### src/rtl/mac_result_collector.sv
// mac_result_collector: counts operand pairs issued into the fp16 MAC, waits
// out the MAC pipeline latency after each burst, captures and classifies the
// final accumulator value, and hands it downstream through a small FIFO.
module mac_result_collector #(
  parameter int BURST_LEN   = 8,
  parameter int MAC_LATENCY = 2,
  parameter int FIFO_DEPTH  = 2
) (
  input  logic        clk,
  input  logic        reset,
  input  logic        op_valid,
  input  logic [15:0] acc_in,
  output logic        acc_clear,
  output logic [15:0] res_data,
  output logic [2:0]  res_flags,
  output logic        res_valid,
  input  logic        res_ready,
  output logic        busy,
  output logic        overflow,
  output logic        proto_err
);

  localparam int DATA_W = 16;
  localparam int ENT_W  = DATA_W + 3;
  localparam int CNT_W  = $clog2(BURST_LEN + 1);
  localparam int DRN_W  = $clog2(MAC_LATENCY + 1);
  localparam int PTR_W  = $clog2(FIFO_DEPTH);
  localparam int OCC_W  = PTR_W + 1;

  localparam logic [CNT_W-1:0] CNT_ONE    = CNT_W'(1);
  localparam logic [CNT_W-1:0] BURST_LAST = CNT_W'(BURST_LEN);
  localparam logic [DRN_W-1:0] DRAIN_LOAD = DRN_W'(MAC_LATENCY - 1);
  localparam logic [OCC_W-1:0] OCC_ONE    = OCC_W'(1);
  localparam logic [OCC_W-1:0] OCC_FULL   = OCC_W'(FIFO_DEPTH);

  typedef enum logic [1:0] {IDLE, COUNT, DRAIN} state_e;

  // fp16 classification as {nan, inf, zero}; the three cases are disjoint.
  function automatic logic [2:0] classify(input logic [DATA_W-1:0] v);
    logic exp_max;
    logic mant_nz;
    exp_max = &v[14:10];
    mant_nz = |v[9:0];
    return {exp_max & mant_nz, exp_max & ~mant_nz, ~|v[14:0]};
  endfunction

  state_e           state_q, state_d;
  logic [CNT_W-1:0] op_cnt_q, op_cnt_d;
  logic [DRN_W-1:0] drn_cnt_q, drn_cnt_d;
  logic             capture;
  logic             proto_err_q, proto_err_d;

  logic [ENT_W-1:0] mem [FIFO_DEPTH];
  logic [PTR_W-1:0] wr_ptr_q, wr_ptr_d;
  logic [PTR_W-1:0] rd_ptr_q, rd_ptr_d;
  logic [PTR_W-1:0] rd_next;
  logic [OCC_W-1:0] occ_q, occ_d;
  logic [ENT_W-1:0] head_q, head_d;
  logic             overflow_q, overflow_d;
  logic [ENT_W-1:0] entry;
  logic             pop, push_ok, drop;

  // Burst sequencing: count ops, then wait out the MAC latency and capture.
  always_comb begin
    state_d   = state_q;
    op_cnt_d  = op_cnt_q;
    drn_cnt_d = drn_cnt_q;
    capture   = 1'b0;
    unique case (state_q)
      IDLE: begin
        if (op_valid) begin
          op_cnt_d  = CNT_ONE;
          drn_cnt_d = DRAIN_LOAD;
          state_d   = (BURST_LEN == 1) ? DRAIN : COUNT;
        end
      end
      COUNT: begin
        if (op_valid) begin
          op_cnt_d = op_cnt_q + 1'b1;
          if ((op_cnt_q + 1'b1) == BURST_LAST) begin
            drn_cnt_d = DRAIN_LOAD;
            state_d   = DRAIN;
          end
        end
      end
      DRAIN: begin
        if (drn_cnt_q == '0) begin
          capture  = 1'b1;
          op_cnt_d = '0;
          state_d  = IDLE;
        end else begin
          drn_cnt_d = drn_cnt_q - 1'b1;
        end
      end
      default: state_d = IDLE;
    endcase
  end

  // Any op arriving while draining (capture cycle included) is a protocol error.
  always_comb begin
    proto_err_d = proto_err_q | ((state_q == DRAIN) & op_valid);
  end

  // FIFO bookkeeping; a pop frees a slot before the same-cycle push is judged.
  always_comb begin
    entry      = {acc_in, classify(acc_in)};
    pop        = res_valid & res_ready;
    push_ok    = capture & ((occ_q != OCC_FULL) | pop);
    drop       = capture & (occ_q == OCC_FULL) & ~pop;
    overflow_d = overflow_q | drop;
    rd_next    = rd_ptr_q + 1'b1;
    wr_ptr_d   = push_ok ? wr_ptr_q + 1'b1 : wr_ptr_q;
    rd_ptr_d   = pop ? rd_next : rd_ptr_q;
    unique case ({push_ok, pop})
      2'b10:   occ_d = occ_q + 1'b1;
      2'b01:   occ_d = occ_q - 1'b1;
      default: occ_d = occ_q;
    endcase
    head_d = head_q;
    if (pop && (occ_q > OCC_ONE)) begin
      head_d = mem[rd_next];
    end else if (push_ok && ((occ_q == '0) || (pop && (occ_q == OCC_ONE)))) begin
      head_d = entry;
    end
  end

  // Control and output registers.
  always_ff @(posedge clk or negedge reset) begin
    if (!reset) begin
      state_q     <= IDLE;
      op_cnt_q    <= '0;
      drn_cnt_q   <= '0;
      proto_err_q <= 1'b0;
      wr_ptr_q    <= '0;
      rd_ptr_q    <= '0;
      occ_q       <= '0;
      head_q      <= '0;
      overflow_q  <= 1'b0;
    end else begin
      state_q     <= state_d;
      op_cnt_q    <= op_cnt_d;
      drn_cnt_q   <= drn_cnt_d;
      proto_err_q <= proto_err_d;
      wr_ptr_q    <= wr_ptr_d;
      rd_ptr_q    <= rd_ptr_d;
      occ_q       <= occ_d;
      head_q      <= head_d;
      overflow_q  <= overflow_d;
    end
  end

  // FIFO storage; contents are only meaningful under the occupancy count.
  always_ff @(posedge clk) begin
    if (push_ok) begin
      mem[wr_ptr_q] <= entry;
    end
  end

  assign acc_clear = capture;
  assign busy      = (state_q != IDLE);
  assign res_valid = (occ_q != '0);
  assign res_data  = head_q[ENT_W-1:3];
  assign res_flags = head_q[2:0];
  assign overflow  = overflow_q;
  assign proto_err = proto_err_q;

endmodule

### config.mk
export PLATFORM = asap7
export DESIGN_NAME = mac_result_collector
export DESIGN_NICKNAME = d
export VERILOG_FILES = /design/src/rtl/mac_result_collector.sv
export SDC_FILE = /design/constraint.sdc
export NUM_CORES = 1
export LEC_CHECK = 0
export ABC_AREA = 1
export BUFFER_PORTS_ARGS = -buffer_cell BUFx2_ASAP7_75t_R
export CAP_MARGIN = 10
export CORE_ASPECT_RATIO = 1.25
export CORE_MARGIN = 0.75
export CORE_UTILIZATION = 45
export CORNER = TC
export CTS_CLUSTER_SIZE = 16
export DETAILED_ROUTE_END_ITERATION = 8
export PLACE_DENSITY = 0.62
export SYNTH_ARGS = -nofsm -noshare
export SYNTH_HDL_FRONTEND = slang
export SYNTH_SLANG_ARGS = --single-unit
### constraint.sdc
# times in ps, capacitances in fF
create_clock -name clk -period 350 [get_ports clk]
set_input_delay 17.5 -clock clk [delete_from_list [all_inputs] [get_ports clk]]
set_output_delay 17.5 -clock clk [all_outputs]
set_load 0.5 [all_outputs]
Word-level counts from Yosys, hierarchy flattened --
Memories as Yosys holds them, arrays and structs flattened. Index checks and enable logic that the tools add are counted.
Operators by class: shifts and indexed selects 0, eq/ne operators 13, reduce and logical (&&, ||, !) cells 19, bitwise logic cells 12, $mul 0, magnitude comparators 1, div/mod/pow operators 0, multiplexer cells 20, add/sub/neg operators 6
Operators with widths (count):
- 2-to-1 mux 19 bit | 2
- OR reduction 15 bit | 1
- 2-to-1 mux 2 bit | 7
- 2-to-1 mux 4 bit | 3
- != test 2 bit (second input constant) | 6
- case mux 2 bit (3 select lines) | 2
- case mux 4 bit (3 select lines) | 1
- AND reduction 5 bit | 2
- OR reduction 10 bit | 1
- AND reduction 4 bit | 2
- nonzero test 2 bit | 4
- AND 1 bit | 7
- == test 2 x 1 -> 1 bit (second input constant) | 3
- == test 2 bit (second input constant) | 3
- zero test 2 bit | 3
- adder 4 x 1 -> 4 bit (second input constant) | 1
- == test 4 bit (second input constant) | 1
- 2-to-1 mux 1 bit | 4
- case mux 2 bit (2 select lines) | 1
- subtractor 2 x 1 -> 2 bit (second input constant) | 2
- logical AND 1 bit | 3
- bitwise OR 1 bit | 3
- nonzero test 3 bit | 1
- adder 1 bit (second input constant) | 2
- 5 further kinds | 6
Storage, ports and cells: bits in registers 33, input bits 20, memories kept 1, bits in writable memories 38, ROM bits 0, logic and storage cells 81, bits in latches 0
Memories:
- mem | words 2, width 19, rd ports 1, clocked after Yosys merged registers in 0, wr ports 1, line 53 | logic [ENT_W-1:0] mem [FIFO_DEPTH];

Logic depth before layout (Yosys ltp) --
Gate-level depths: netlist (run 1).
depth after elaboration 7, mapped depth 9, gate-level depth less buffers 7

Worst setup path after synthesis (run 1) --
Ideal clock, no wire load.
path kind reg2reg, start point register drn_cnt_q[0], end point memory mem[1][11] (netlist name), stages on the path, launching flop included 9, setup time 21.1 ps, setup slack 87.2 ps, path buffers 1, arrival 241.8 ps, data required time 328.9 ps, cell sequence DFFASRHQNx1 -> NAND2x1 -> INVx1 -> NAND2x2 -> NOR2x2 -> NAND2x2 -> BUFx6f -> NAND2x1 -> OAI21x1
On the way: longest elaborated chain between the ends 6
RTL lines:
- start: declaration | line 49 | logic [DRN_W-1:0] drn_cnt_q, drn_cnt_d;
- start signal: assignment | line 142 | drn_cnt_q <= drn_cnt_d;
- zero test 2 bit | line 87 | if (drn_cnt_q == '0) begin
- 2-to-1 mux 1 bit | line 87
- 2-to-1 mux 1 bit | line 69 | unique case (state_q)
- AND 1 bit | line 108 | push_ok = capture & ((occ_q != OCC_FULL) | pop);
- 2-to-1 mux 1 bit | line 154 | if (push_ok) begin
- 2-to-1 mux 1 bit (not written as such) | line 155 | mem[wr_ptr_q] <= entry;
- end: declaration | line 53
No other way between the ends.

Final worst setup path (run 1) --
start point register state_q[1], end point output port acc_clear
On the way: longest elaborated chain between the ends 2
RTL lines:
- start: declaration | line 47 | state_e state_q, state_d;
- start signal: assignment | line 140 | state_q <= state_d;
- == test 2 bit | line 69
- 2-to-1 mux 1 bit | line 69
- end: declaration | line 13 | output logic acc_clear,
No other way between the ends.

==> results of run 1 <==
[metrics by stage]
step	hold slack [ps]	total power [uW]	util, %
2_1_floorplan	-3.66	751	-
3_3_place_gp	44.2	819	50.9
3_5_place_dp	44.7	822	50.9
4_1_cts	0.826	1020	55.2
5_1_grt	0.783	1060	55.3
6_report	3.36	1020	55.3
[worst max-delay path: cells and delay by family (launching register included)]
kind,cells,cell delay (ps)
flops,1,86
buf+inv,2,59
simple gates,2,52
[kinds of logic after synthesis]
group / count (synthesis) / synth area share (%)
and+or+nand+nor: 109 / 18.2
DFF: 71 / 43.2
other: 1 / 0.0801
AOI/OAI and AO/OA: 135 / 27.9
buffers and inverters: 93 / 9.75
xor gates and xnor gates: 3 / 0.881
[cell type report]
cell class | count | area share [%]
Inverter | 71 | 4.77
Clock buffer | 16 | 3.27
Multi-Input combinational cell | 247 | 38.8
Sequential cell | 71 | 35.7
Timing Repair Buffer | 97 | 11.2
Tap cell | 90 | 3.97
Tie cell | 33 | 2.19
[registers in the layout, indices dropped and copies added, names as in the netlist, 2 cells and up]
name / cells
drn_cnt_q: 2
state_q: 2
op_cnt_q: 4
occ_q: 2
mem: 38
head_q: 19
[where the power goes]
part	internal, uW	switching, uW	total [uW]
clock network	115	82.9	198
registers	349	37.2	386
logic	173	259	432
[placed cells by master (no fill, tap or decap), types with 2 or more instances in the layout]
cell type	synthesis	routed
DFFASRHQNx1	33	33
AO21x1	27	27
AND2x2	6	6
BUFx6f	6	3
INVx1	70	70
AND3x1	2	2
NAND2x1	58	58
NAND2x2	2	2
OAI21x1	49	49
OR3x1	2	2
AOI21x1	24	24
XOR2x2	3	3
TIEHIx1	1	33
NOR2x1	32	32
AND4x1	2	2
AOI22x1	16	16
BUFx4	0	9
BUFx2	13	86
BUFx3	0	9
BUFx8	0	2
BUFx10	0	4
DFFHQNx1	38	38
OA21x2	18	18
NOR2x2	2	2
[how the worst max path moves through the flow]
| stage | startpoint | endpoint | slack, ps | cells past startpoint |
|---|---|---|---|---|
| after floorplan | drn_cnt_q[0]$_DFFE_PN0P_ | mem[1][11]$_DFFE_PP_ | 87 | 8 |
| after global placement | occ_q[1]$_DFFE_PN0P_ | mem[1][7]$_DFFE_PP_ | 76 | 7 |
| after detailed placement | occ_q[1]$_DFFE_PN0P_ | mem[1][4]$_DFFE_PP_ | 72 | 7 |
| after CTS | state_q[1]$_DFFE_PN0P_ | acc_clear | 70 | 4 |
| after global routing | state_q[1]$_DFFE_PN0P_ | acc_clear | 55 | 4 |
| final | state_q[1]$_DFFE_PN0P_ | acc_clear | 71 | 4 |
[what timing repair did]
item | 4_1_cts | 5_1_grt
hold endpoints to repair | 84 | 1
resized for setup | 0 | 0
hold buffers | 41 | 1
[layer usage]
metal,vias to the layer above,global-route usage [%]
M1,1510,-
M2,1967,19.0
M3,118,16.4
M4,33,2.34
M5,0,2.18
M6,0,0
M7,-,0
==> results.sh, run 1 <==
export IMPL_place_area_um2=60.8
export IMPL_fill_cells=685
export IMPL_gp_congestion=0.528
export IMPL_drive_above_1_share_pct=27.3
export IMPL_clk_latency_ps=63
export IMPL_end_kind="output pin"
export IMPL_grt_setup_unrepaired="no"
export IMPL_clock_skew_ps=3.74
export IMPL_synth_warnings=1
export IMPL_netlist_instances=412
export IMPL_dpl_worst_slack_ps=72.3
export IMPL_grt_max_degree=39
export IMPL_port_buffers=43
export IMPL_power_leakage_uw=0.0527
export IMPL_synth_ff_type="DFFHQNx1"
export IMPL_instances_no_fill=625
export IMPL_grt_overflow_total=0
export IMPL_fin_crit_sh_pct=79.6
export IMPL_worst_r2r_setup_slack_ps=73
export IMPL_final_seq_area_um2=23.6
export IMPL_cp_slowest_cell="DFFASRHQNx1"
export IMPL_r2r_end="mem[1][6]$_DFFE_PP_"
export IMPL_syn2layout_area_growth_pct=20.9
export IMPL_synthArstFlopShare_pct=46.5
export IMPL_tns_ps=0
export IMPL_worst_ep_arrival_time_ps=261
export IMPL_start_util_pct=45.7
export IMPL_finalHoldViolations=0
export IMPL_cts_setup_buffers=0
export IMPL_antenna_left=0
export IMPL_dr_pass1_iters=2
export IMPL_relSlewSlack_pct=53.8
export IMPL_die_w_um=11.4
export IMPL_place_inst=567
export IMPL_crit_fanout=6
export IMPL_synth_area_um2=54.6
export IMPL_drc=0
export IMPL_viasPerCell=5.80
export IMPL_crit_chain="INVx1 > NAND2x1 > NOR2x1 > BUFx2"
export IMPL_outcome="completed"
export IMPL_synth_common_cells="INVx1, NAND2x1, OAI21x1"
export IMPL_setup_viol=0
export IMPL_cts_buffers=9
export IMPL_powerDensity_nw_per_um2=15400
export IMPL_r2r_start="occ_q[1]$_DFFE_PN0P_"
export IMPL_max_cap_violations=0
export IMPL_root_buffer="BUFx4"
export IMPL_multi_input_area_um2=25.6
export IMPL_grt_util_all_layers_pct=8.18
export IMPL_holdCritStartpoint="op_valid"
export IMPL_yosysSeqAreaShare_pct=43.2
export IMPL_grt_pass1_wl_um=1620
export IMPL_io_pins=44
export IMPL_grt_pass1_vias=3554
export IMPL_fin_nets=550
export IMPL_top_layer_used="M5"
export IMPL_cts_max_path_buffers=2
export IMPL_required_ps=333
export IMPL_fmax_mhz=3590
export IMPL_num_rows=45
export IMPL_slew_violations=0
export IMPL_clkSinkCount=71
export IMPL_die_h_um=13.8
export IMPL_synth_top_area_share_pct=22.9
export IMPL_hold_path_depth=4
export IMPL_peakVddDrop_mv=4.06
export IMPL_post_route_min_period_ps=279
export IMPL_cts_tree="built"
export IMPL_vias=3628
export IMPL_wl_per_cell_um=1.54
export IMPL_whs_endpoint="state_q[0]$_DFFE_PN0P_"
export IMPL_fp_coreArea_um2=119
export IMPL_cts_max_level=3
export IMPL_worstSetupStartpointType="flop"
export IMPL_m4RoutedLength_um=54
export IMPL_synth_area_leader_cell="DFFASRHQNx1"
export IMPL_setup_ws_ps=71.5
export IMPL_drtIter0Drc=47
export IMPL_postLayoutCellArea_um2=66.0
export IMPL_synth_cell_type_count=26
export IMPL_antenna_cells=0
export IMPL_path_class="reg -> out"
export IMPL_yosysMostFrequentCell="INVx1"
export IMPL_dieArea_um2=157
export IMPL_clkTransAtPathRegs_ps=22
export IMPL_critPathMaxStageDelay_ps=86
export IMPL_wirelength_um=964
export IMPL_syn_area_per_cell_um2=0.133
export IMPL_wl_m3_um=499
export IMPL_hold_path_class="in -> reg"
export IMPL_reg2regPathDepth=7
export IMPL_yosys_top_cells_area="DFFASRHQNx1, DFFHQNx1, OAI21x1, NAND2x1, INVx1"
export IMPL_hpwl_um=684
export IMPL_tightest_slew_ps=148
export IMPL_ys_ff_latch=71
export IMPL_drt_m2_wl_um=388
Power figures use the tool's default switching activity.
==> run 2: changes to the inputs <==
clock period = 290 ps   (was 350 ps; I/O delays follow)
==> run 2 against run 1 <==
Clock power grew 21%. Sequential share of layout area shrank 0.055 points. Sequential cell count is the same. Power grew 22%. Via count grew 2.5%. Sequential power grew 20%. Non-clock buffer count shrank 1. Critical path type is now reg -> reg. Highest routed layer unchanged.
==> results.sh, run 2 (synthesis gave the netlist of run 1 again) <==
export IMPL_cts_setup_buffers=0
export IMPL_finalHoldViolations=0
export IMPL_worst_ep_arrival_time_ps=319
export IMPL_port_buffers=43
export IMPL_io_pins=44
export IMPL_clkSinkCount=71
export IMPL_tns_ps=0
export IMPL_cpMostUsedCell="AOI21x1"
export IMPL_grt_max_degree=39
export IMPL_powerDensity_nw_per_um2=18700
export IMPL_largest_reg_flops=38
export IMPL_grt_pass1_wl_um=1610
export IMPL_gp_congestion=0.542
export IMPL_antenna_left=0
export IMPL_m3_usage_pct=16.4
export IMPL_cts_max_path_buffers=2
export IMPL_clock_skew_ps=3.95
export IMPL_post_route_min_period_ps=275
export IMPL_dr_pass1_iters=2
export IMPL_syn2layout_area_growth_pct=21.1
export IMPL_grt_util_all_layers_pct=8.07
export IMPL_grt_busiest_layer="M2"
export IMPL_intPower_uw=778
export IMPL_cts_buffers=9
export IMPL_relSlewSlack_pct=54.4
export IMPL_wl_m3_um=494
export IMPL_p_clk_share_pct=19.3
export IMPL_final_cell_mix="BUFx2, INVx1, NAND2x1, OAI21x1, DFFHQNx1"
export IMPL_drive_above_1_share_pct=27.2
export IMPL_wirelength_um=963
export IMPL_clkTransAtPathRegs_ps=23
export IMPL_hpwl_um=698
export IMPL_tightest_slew_ps=146
export IMPL_postLayoutCoreUtil_pct=55.4
export IMPL_die_h_um=13.8
export IMPL_max_cap_violations=0
export IMPL_vias=3718
export IMPL_required_ps=334
export IMPL_crit_chain="BUFx3 > NAND2x1 > AND2x2 > AOI21x1 > BUFx6f > NOR2x1 > AOI21x1"
export IMPL_m4RoutedLength_um=55
export IMPL_fmax_mhz=3640
export IMPL_start_util_pct=45.7
export IMPL_final_common_cell="BUFx2"
export IMPL_wl_per_cell_um=1.54
export IMPL_dieArea_um2=157
export IMPL_setup_viol=0
export IMPL_grt_overflow_total=0
export IMPL_num_rows=45
export IMPL_antenna_cells=0
export IMPL_end_kind="flop"
export IMPL_crit_fanout=14
export IMPL_p_switching_uw=458
export IMPL_root_buffer="BUFx4"
export IMPL_worst_hold_slack_ps=3.06
export IMPL_setup_ws_ps=15.1
export IMPL_grt_use_m2_pct=18.6
export IMPL_cp_slowest_cell="DFFASRHQNx1"
export IMPL_fp_coreArea_um2=119
export IMPL_pwr_share_seq_pct=37.5
export IMPL_critPathMaxStageDelay_ps=73
export IMPL_r2r_start="occ_q[1]$_DFFE_PN0P_"
export IMPL_dpl_worst_slack_ps=15.6
export IMPL_cts_max_level=3
export IMPL_slew_violations=0
export IMPL_die_w_um=11.4
export IMPL_fin_nets=549
export IMPL_clk_latency_ps=62
export IMPL_power_leakage_uw=0.0534
export IMPL_peakVddDrop_mv=4.93
export IMPL_hold_path_class="in -> async"
export IMPL_viasPerCell=5.96
export IMPL_path_class="reg -> reg"
export IMPL_combPwrFrac_pct=43.2
export IMPL_crit_start="occ_q[1]$_DFFE_PN0P_"
export IMPL_grt_use_m4_pct=1.84
export IMPL_top_register="mem"
export IMPL_outcome="completed"
export IMPL_grt_setup_unrepaired="no"
export IMPL_fill_cells=725
export IMPL_swShare_pct=37.0
export IMPL_fin_crit_sh_pct=94.8
export IMPL_largestRegisters="mem: 38 flops, head_q: 19 flops, op_cnt_q: 4 flops"
export IMPL_cts_tree="built"
export IMPL_drt_m2_wl_um=388
export IMPL_worstSetupStartpointType="flop"
export IMPL_grt_pass1_vias=3587
export IMPL_drtIter0Drc=55
export IMPL_drc=0
[run 2: cell count changes in the layout (fill, tap and decap cells not counted), sizes merged]
| cell | delta |
|---|---|
| BUF | -1 |
[run 2: what timing repair did]
item,CTS,global route
gates resized for setup,0,0
hold endpoints to repair,84,0
hold buffers,37,0
[run 2: layout make-up]
| type | instances | area (um2) | share of cell area [%] |
|---|---|---|---|
| inverters | 71 | 3.15 | 4.76 |
| well taps | 90 | 2.62 | 3.97 |
| flip-flops and latches | 71 | 23.6 | 35.7 |
| multi-input cells | 247 | 25.6 | 38.8 |
| tie cells | 33 | 1.44 | 2.18 |
| clock buffers | 16 | 2.16 | 3.26 |
| repair buffers | 96 | 7.52 | 11.4 |
[run 2: final timing paths]
check | endpoint | slack (ps) | cells after the start
setup / recovery | head_q[3]$_DFFE_PN0P_ | 15 | 7
hold reg to reg | op_cnt_q[2]$_DFFE_PN0P_ | 57 | 1
setup reg to reg | head_q[3]$_DFFE_PN0P_ | 15 | 7
hold / removal | rd_ptr_q$_DFFE_PN0P_ | 3 | 3
max in group asynchronous | head_q[17]$_DFFE_PN0P_ | 249 | 3
min in group clk | head_q[18]$_DFFE_PN0P_ | 7 | 5
[run 2: metrics by stage]
| stage | cells | instance area (um2) | total power, uW |
|---|---|---|---|
| floorplan | 444 | 56.0 | 906 |
| global placement | 571 | 61.3 | 1000 |
| detailed placement | 571 | 61.3 | 1000 |
| CTS | 624 | 66.1 | 1250 |
| global route | 624 | 66.1 | 1290 |
| finish | 624 | 66.1 | 1240 |
[run 2: power by group through the flow]
| stage | clock [uW] | sequential [uW] | combinational [uW] |
|---|---|---|---|
| floorplan | 0 | 471 | 435 |
| global placement | 0 | 475 | 526 |
| detailed placement | 0 | 476 | 528 |
| CTS | 242 | 465 | 539 |
| global route | 250 | 469 | 568 |
| finish | 239 | 464 | 533 |
[run 2: worst max-delay path, delay by kind of cell (launching register included)]
family | cells | cell delay, ps
AOI/OAI and AO/OA | 2 | 52
buffers and inverters | 2 | 67
DFF | 1 | 73
and+or+nand+nor | 3 | 58
[run 2: routing by layer]
layer,up-vias,share of wire [%]
M7,-,0
M4,39,5.7
M2,2042,40
M3,129,51
M6,0,0
M1,1508,-
M5,0,2.6
==> run 3: changes to the inputs <==
SETUP_SLACK_MARGIN = 20.0   (was default)
==> run 3 against run 2 <==
Maximum frequency is 4.3% higher. Final cell count is 2.4% higher. Critical path depth is 1 higher. Critical endpoint unchanged. Clock-buffer cell count stayed put. Via count is 2.2% higher. Sequential share of layout area is 0.80 points lower. Die area stayed put. Largest cell class unchanged. Highest routed layer unchanged.
==> results.sh, run 3 (synthesis gave the netlist of run 1 again) <==
export IMPL_setup_viol=0
export IMPL_wl_m3_um=514
export IMPL_final_cell_mix="BUFx2, INVx1, NAND2x1, OAI21x1, DFFHQNx1"
export IMPL_fill_cells=728
export IMPL_port_buffers=43
export IMPL_end_kind="flop"
export IMPL_die_w_um=11.4
export IMPL_power_leakage_uw=0.0567
export IMPL_finalHoldViolations=0
export IMPL_drt_m2_wl_um=398
export IMPL_crit_fanout=7
export IMPL_clkTransAtPathRegs_ps=23
export IMPL_grt_pass1_wl_um=1620
export IMPL_m3_usage_pct=16.7
export IMPL_fp_coreArea_um2=119
export IMPL_p_clk_share_pct=18.7
export IMPL_outcome="completed"
export IMPL_io_pins=44
export IMPL_m4RoutedLength_um=55
export IMPL_root_buffer="BUFx4"
export IMPL_setup_ws_ps=26.5
export IMPL_tightest_slew_ps=146
export IMPL_grt_busiest_layer="M2"
export IMPL_place_area_um2=61.3
export IMPL_worst_ep_arrival_time_ps=308
export IMPL_gp_congestion=0.542
export IMPL_multi_input_area_um2=25.7
export IMPL_worst_hold_slack_ps=4.38
export IMPL_final_common_cell="BUFx2"
export IMPL_largestRegisters="mem: 38 flops, head_q: 19 flops, op_cnt_q: 4 flops"
export IMPL_final_seq_area_um2=23.6
export IMPL_hpwl_um=698
export IMPL_viasPerCell=5.95
export IMPL_grt_setup_unrepaired="no"
export IMPL_dr_pass1_iters=3
export IMPL_cp_slowest_cell="DFFASRHQNx1"
export IMPL_pwr_share_seq_pct=36.3
export IMPL_start_util_pct=45.7
export IMPL_dieArea_um2=157
export IMPL_path_class="reg -> reg"
export IMPL_wirelength_um=993
export IMPL_slew_violations=0
export IMPL_crit_chain="BUFx3 > NAND2x2 > AND2x2 > AOI21x1 > BUFx3 > BUFx6f > BUFx3 > AOI21x1"
export IMPL_combPwrFrac_pct=45.0
export IMPL_cts_max_path_buffers=2
export IMPL_max_cap_violations=0
export IMPL_cts_tree="built"
export IMPL_grt_overflow_total=0
export IMPL_critPathMaxStageDelay_ps=76
export IMPL_cpMostUsedCell="BUFx3"
export IMPL_fin_crit_sh_pct=90.9
export IMPL_clk_latency_ps=62
export IMPL_num_rows=45
export IMPL_post_route_min_period_ps=264
export IMPL_powerDensity_nw_per_um2=18900
export IMPL_drtIter0Drc=60
export IMPL_reg2regPathDepth=8
export IMPL_grt_util_all_layers_pct=8.14
export IMPL_path_buf_inv=4
export IMPL_wl_per_cell_um=1.55
export IMPL_swShare_pct=36.7
export IMPL_cpLargestDelayFamily="buffers and inverters"
export IMPL_r2r_start="occ_q[1]$_DFFE_PN0P_"
export IMPL_grt_max_degree=39
export IMPL_cts_max_level=3
export IMPL_die_h_um=13.8
export IMPL_postLayoutCoreUtil_pct=56.7
export IMPL_fmax_mhz=3800
export IMPL_largest_reg_flops=38
export IMPL_grt_use_m4_pct=1.84
export IMPL_required_ps=334
export IMPL_drc=0
export IMPL_r2r_end="head_q[3]$_DFFE_PN0P_"
export IMPL_worst_r2r_setup_slack_ps=26
export IMPL_cts_buffers=9
export IMPL_hold_path_class="in -> async"
export IMPL_worstSetupStartpointType="flop"
export IMPL_antenna_left=0
export IMPL_postLayoutCellArea_um2=67.7
export IMPL_vias=3801
export IMPL_intPower_uw=809
export IMPL_peakVddDrop_mv=5.13
export IMPL_fin_nets=564
export IMPL_grt_pass1_vias=3612
export IMPL_drive_above_1_share_pct=29.7
export IMPL_relSlewSlack_pct=54.4
export IMPL_clock_skew_ps=3.76
export IMPL_clkSinkCount=71
export IMPL_grt_use_m2_pct=18.6
export IMPL_top_register="mem"
export IMPL_dpl_worst_slack_ps=15.6
export IMPL_syn2layout_area_growth_pct=23.9
export IMPL_p_switching_uw=470
export IMPL_tns_ps=0
export IMPL_antenna_cells=0
-- run 3: cell count changes in the layout (fill, tap and decap cells not counted), sizes merged --
cell	before	now
BUF	112	127
-- run 3: what timing repair did --
action                                  4_1_cts  5_1_grt
endpoints found under the setup margin       22       30
hold endpoints to repair                     84        0
setup buffers                                 3       11
cloned                                        0        1
hold buffers                                 37        0
resized for setup                             0        6
pin swaps                                     0        3
-- run 3: worst reg2reg max path: cells and delay by family, from the launching register on --
family          cells  stage delay (ps)
simple gates        2               39
compound gates      2               26
flops               1               76
buf+inv             4              103
-- run 3: power by group through the flow --
| stage | Sequential [uW] | Clock, uW | Combinational, uW |
|---|---|---|---|
| after floorplan | 471 | 0 | 435 |
| after global placement | 475 | 0 | 526 |
| after detailed placement | 476 | 0 | 528 |
| after CTS | 464 | 242 | 546 |
| after global routing | 469 | 250 | 611 |
| final | 464 | 239 | 576 |
-- run 3: worst max-delay path by stage --
stage,end,startpoint,cells past startpoint,slack (ps)
global placement,head_q[4]$_DFFE_PN0P_,occ_q[1]$_DFFE_PN0P_,7,18
CTS,head_q[3]$_DFFE_PN0P_,occ_q[1]$_DFFE_PN0P_,7,23
finish,head_q[3]$_DFFE_PN0P_,occ_q[1]$_DFFE_PN0P_,8,26
floorplan,mem[1][11]$_DFFE_PP_,drn_cnt_q[0]$_DFFE_PN0P_,8,27
global route,head_q[3]$_DFFE_PN0P_,occ_q[1]$_DFFE_PN0P_,8,18
detailed placement,head_q[3]$_DFFE_PN0P_,occ_q[1]$_DFFE_PN0P_,7,16
-- run 3: layout make-up --
class / instances / share of cell area [%]
multi-input combinational: 247 / 38.0
tie: 33 / 2.13
tap: 90 / 3.88
timing repair buffer: 111 / 13.2
sequential: 71 / 34.9
inverter: 71 / 4.68
clock buffer: 16 / 3.19
-- run 3: stage by stage --
stage / power, uW / instances
5_1_grt: 1330 / 639
6_report: 1280 / 639
3_3_place_gp: 1000 / 571
4_1_cts: 1250 / 627
3_5_place_dp: 1000 / 571
2_1_floorplan: 906 / 444
-- run 3: layer usage --
metal / part of all wire, % / vias up
M1: - / 1538
M2: 40 / 2093
M3: 52 / 132
M4: 5.5 / 38
M5: 2.5 / 0
M6: 0 / 0
M7: 0 / -
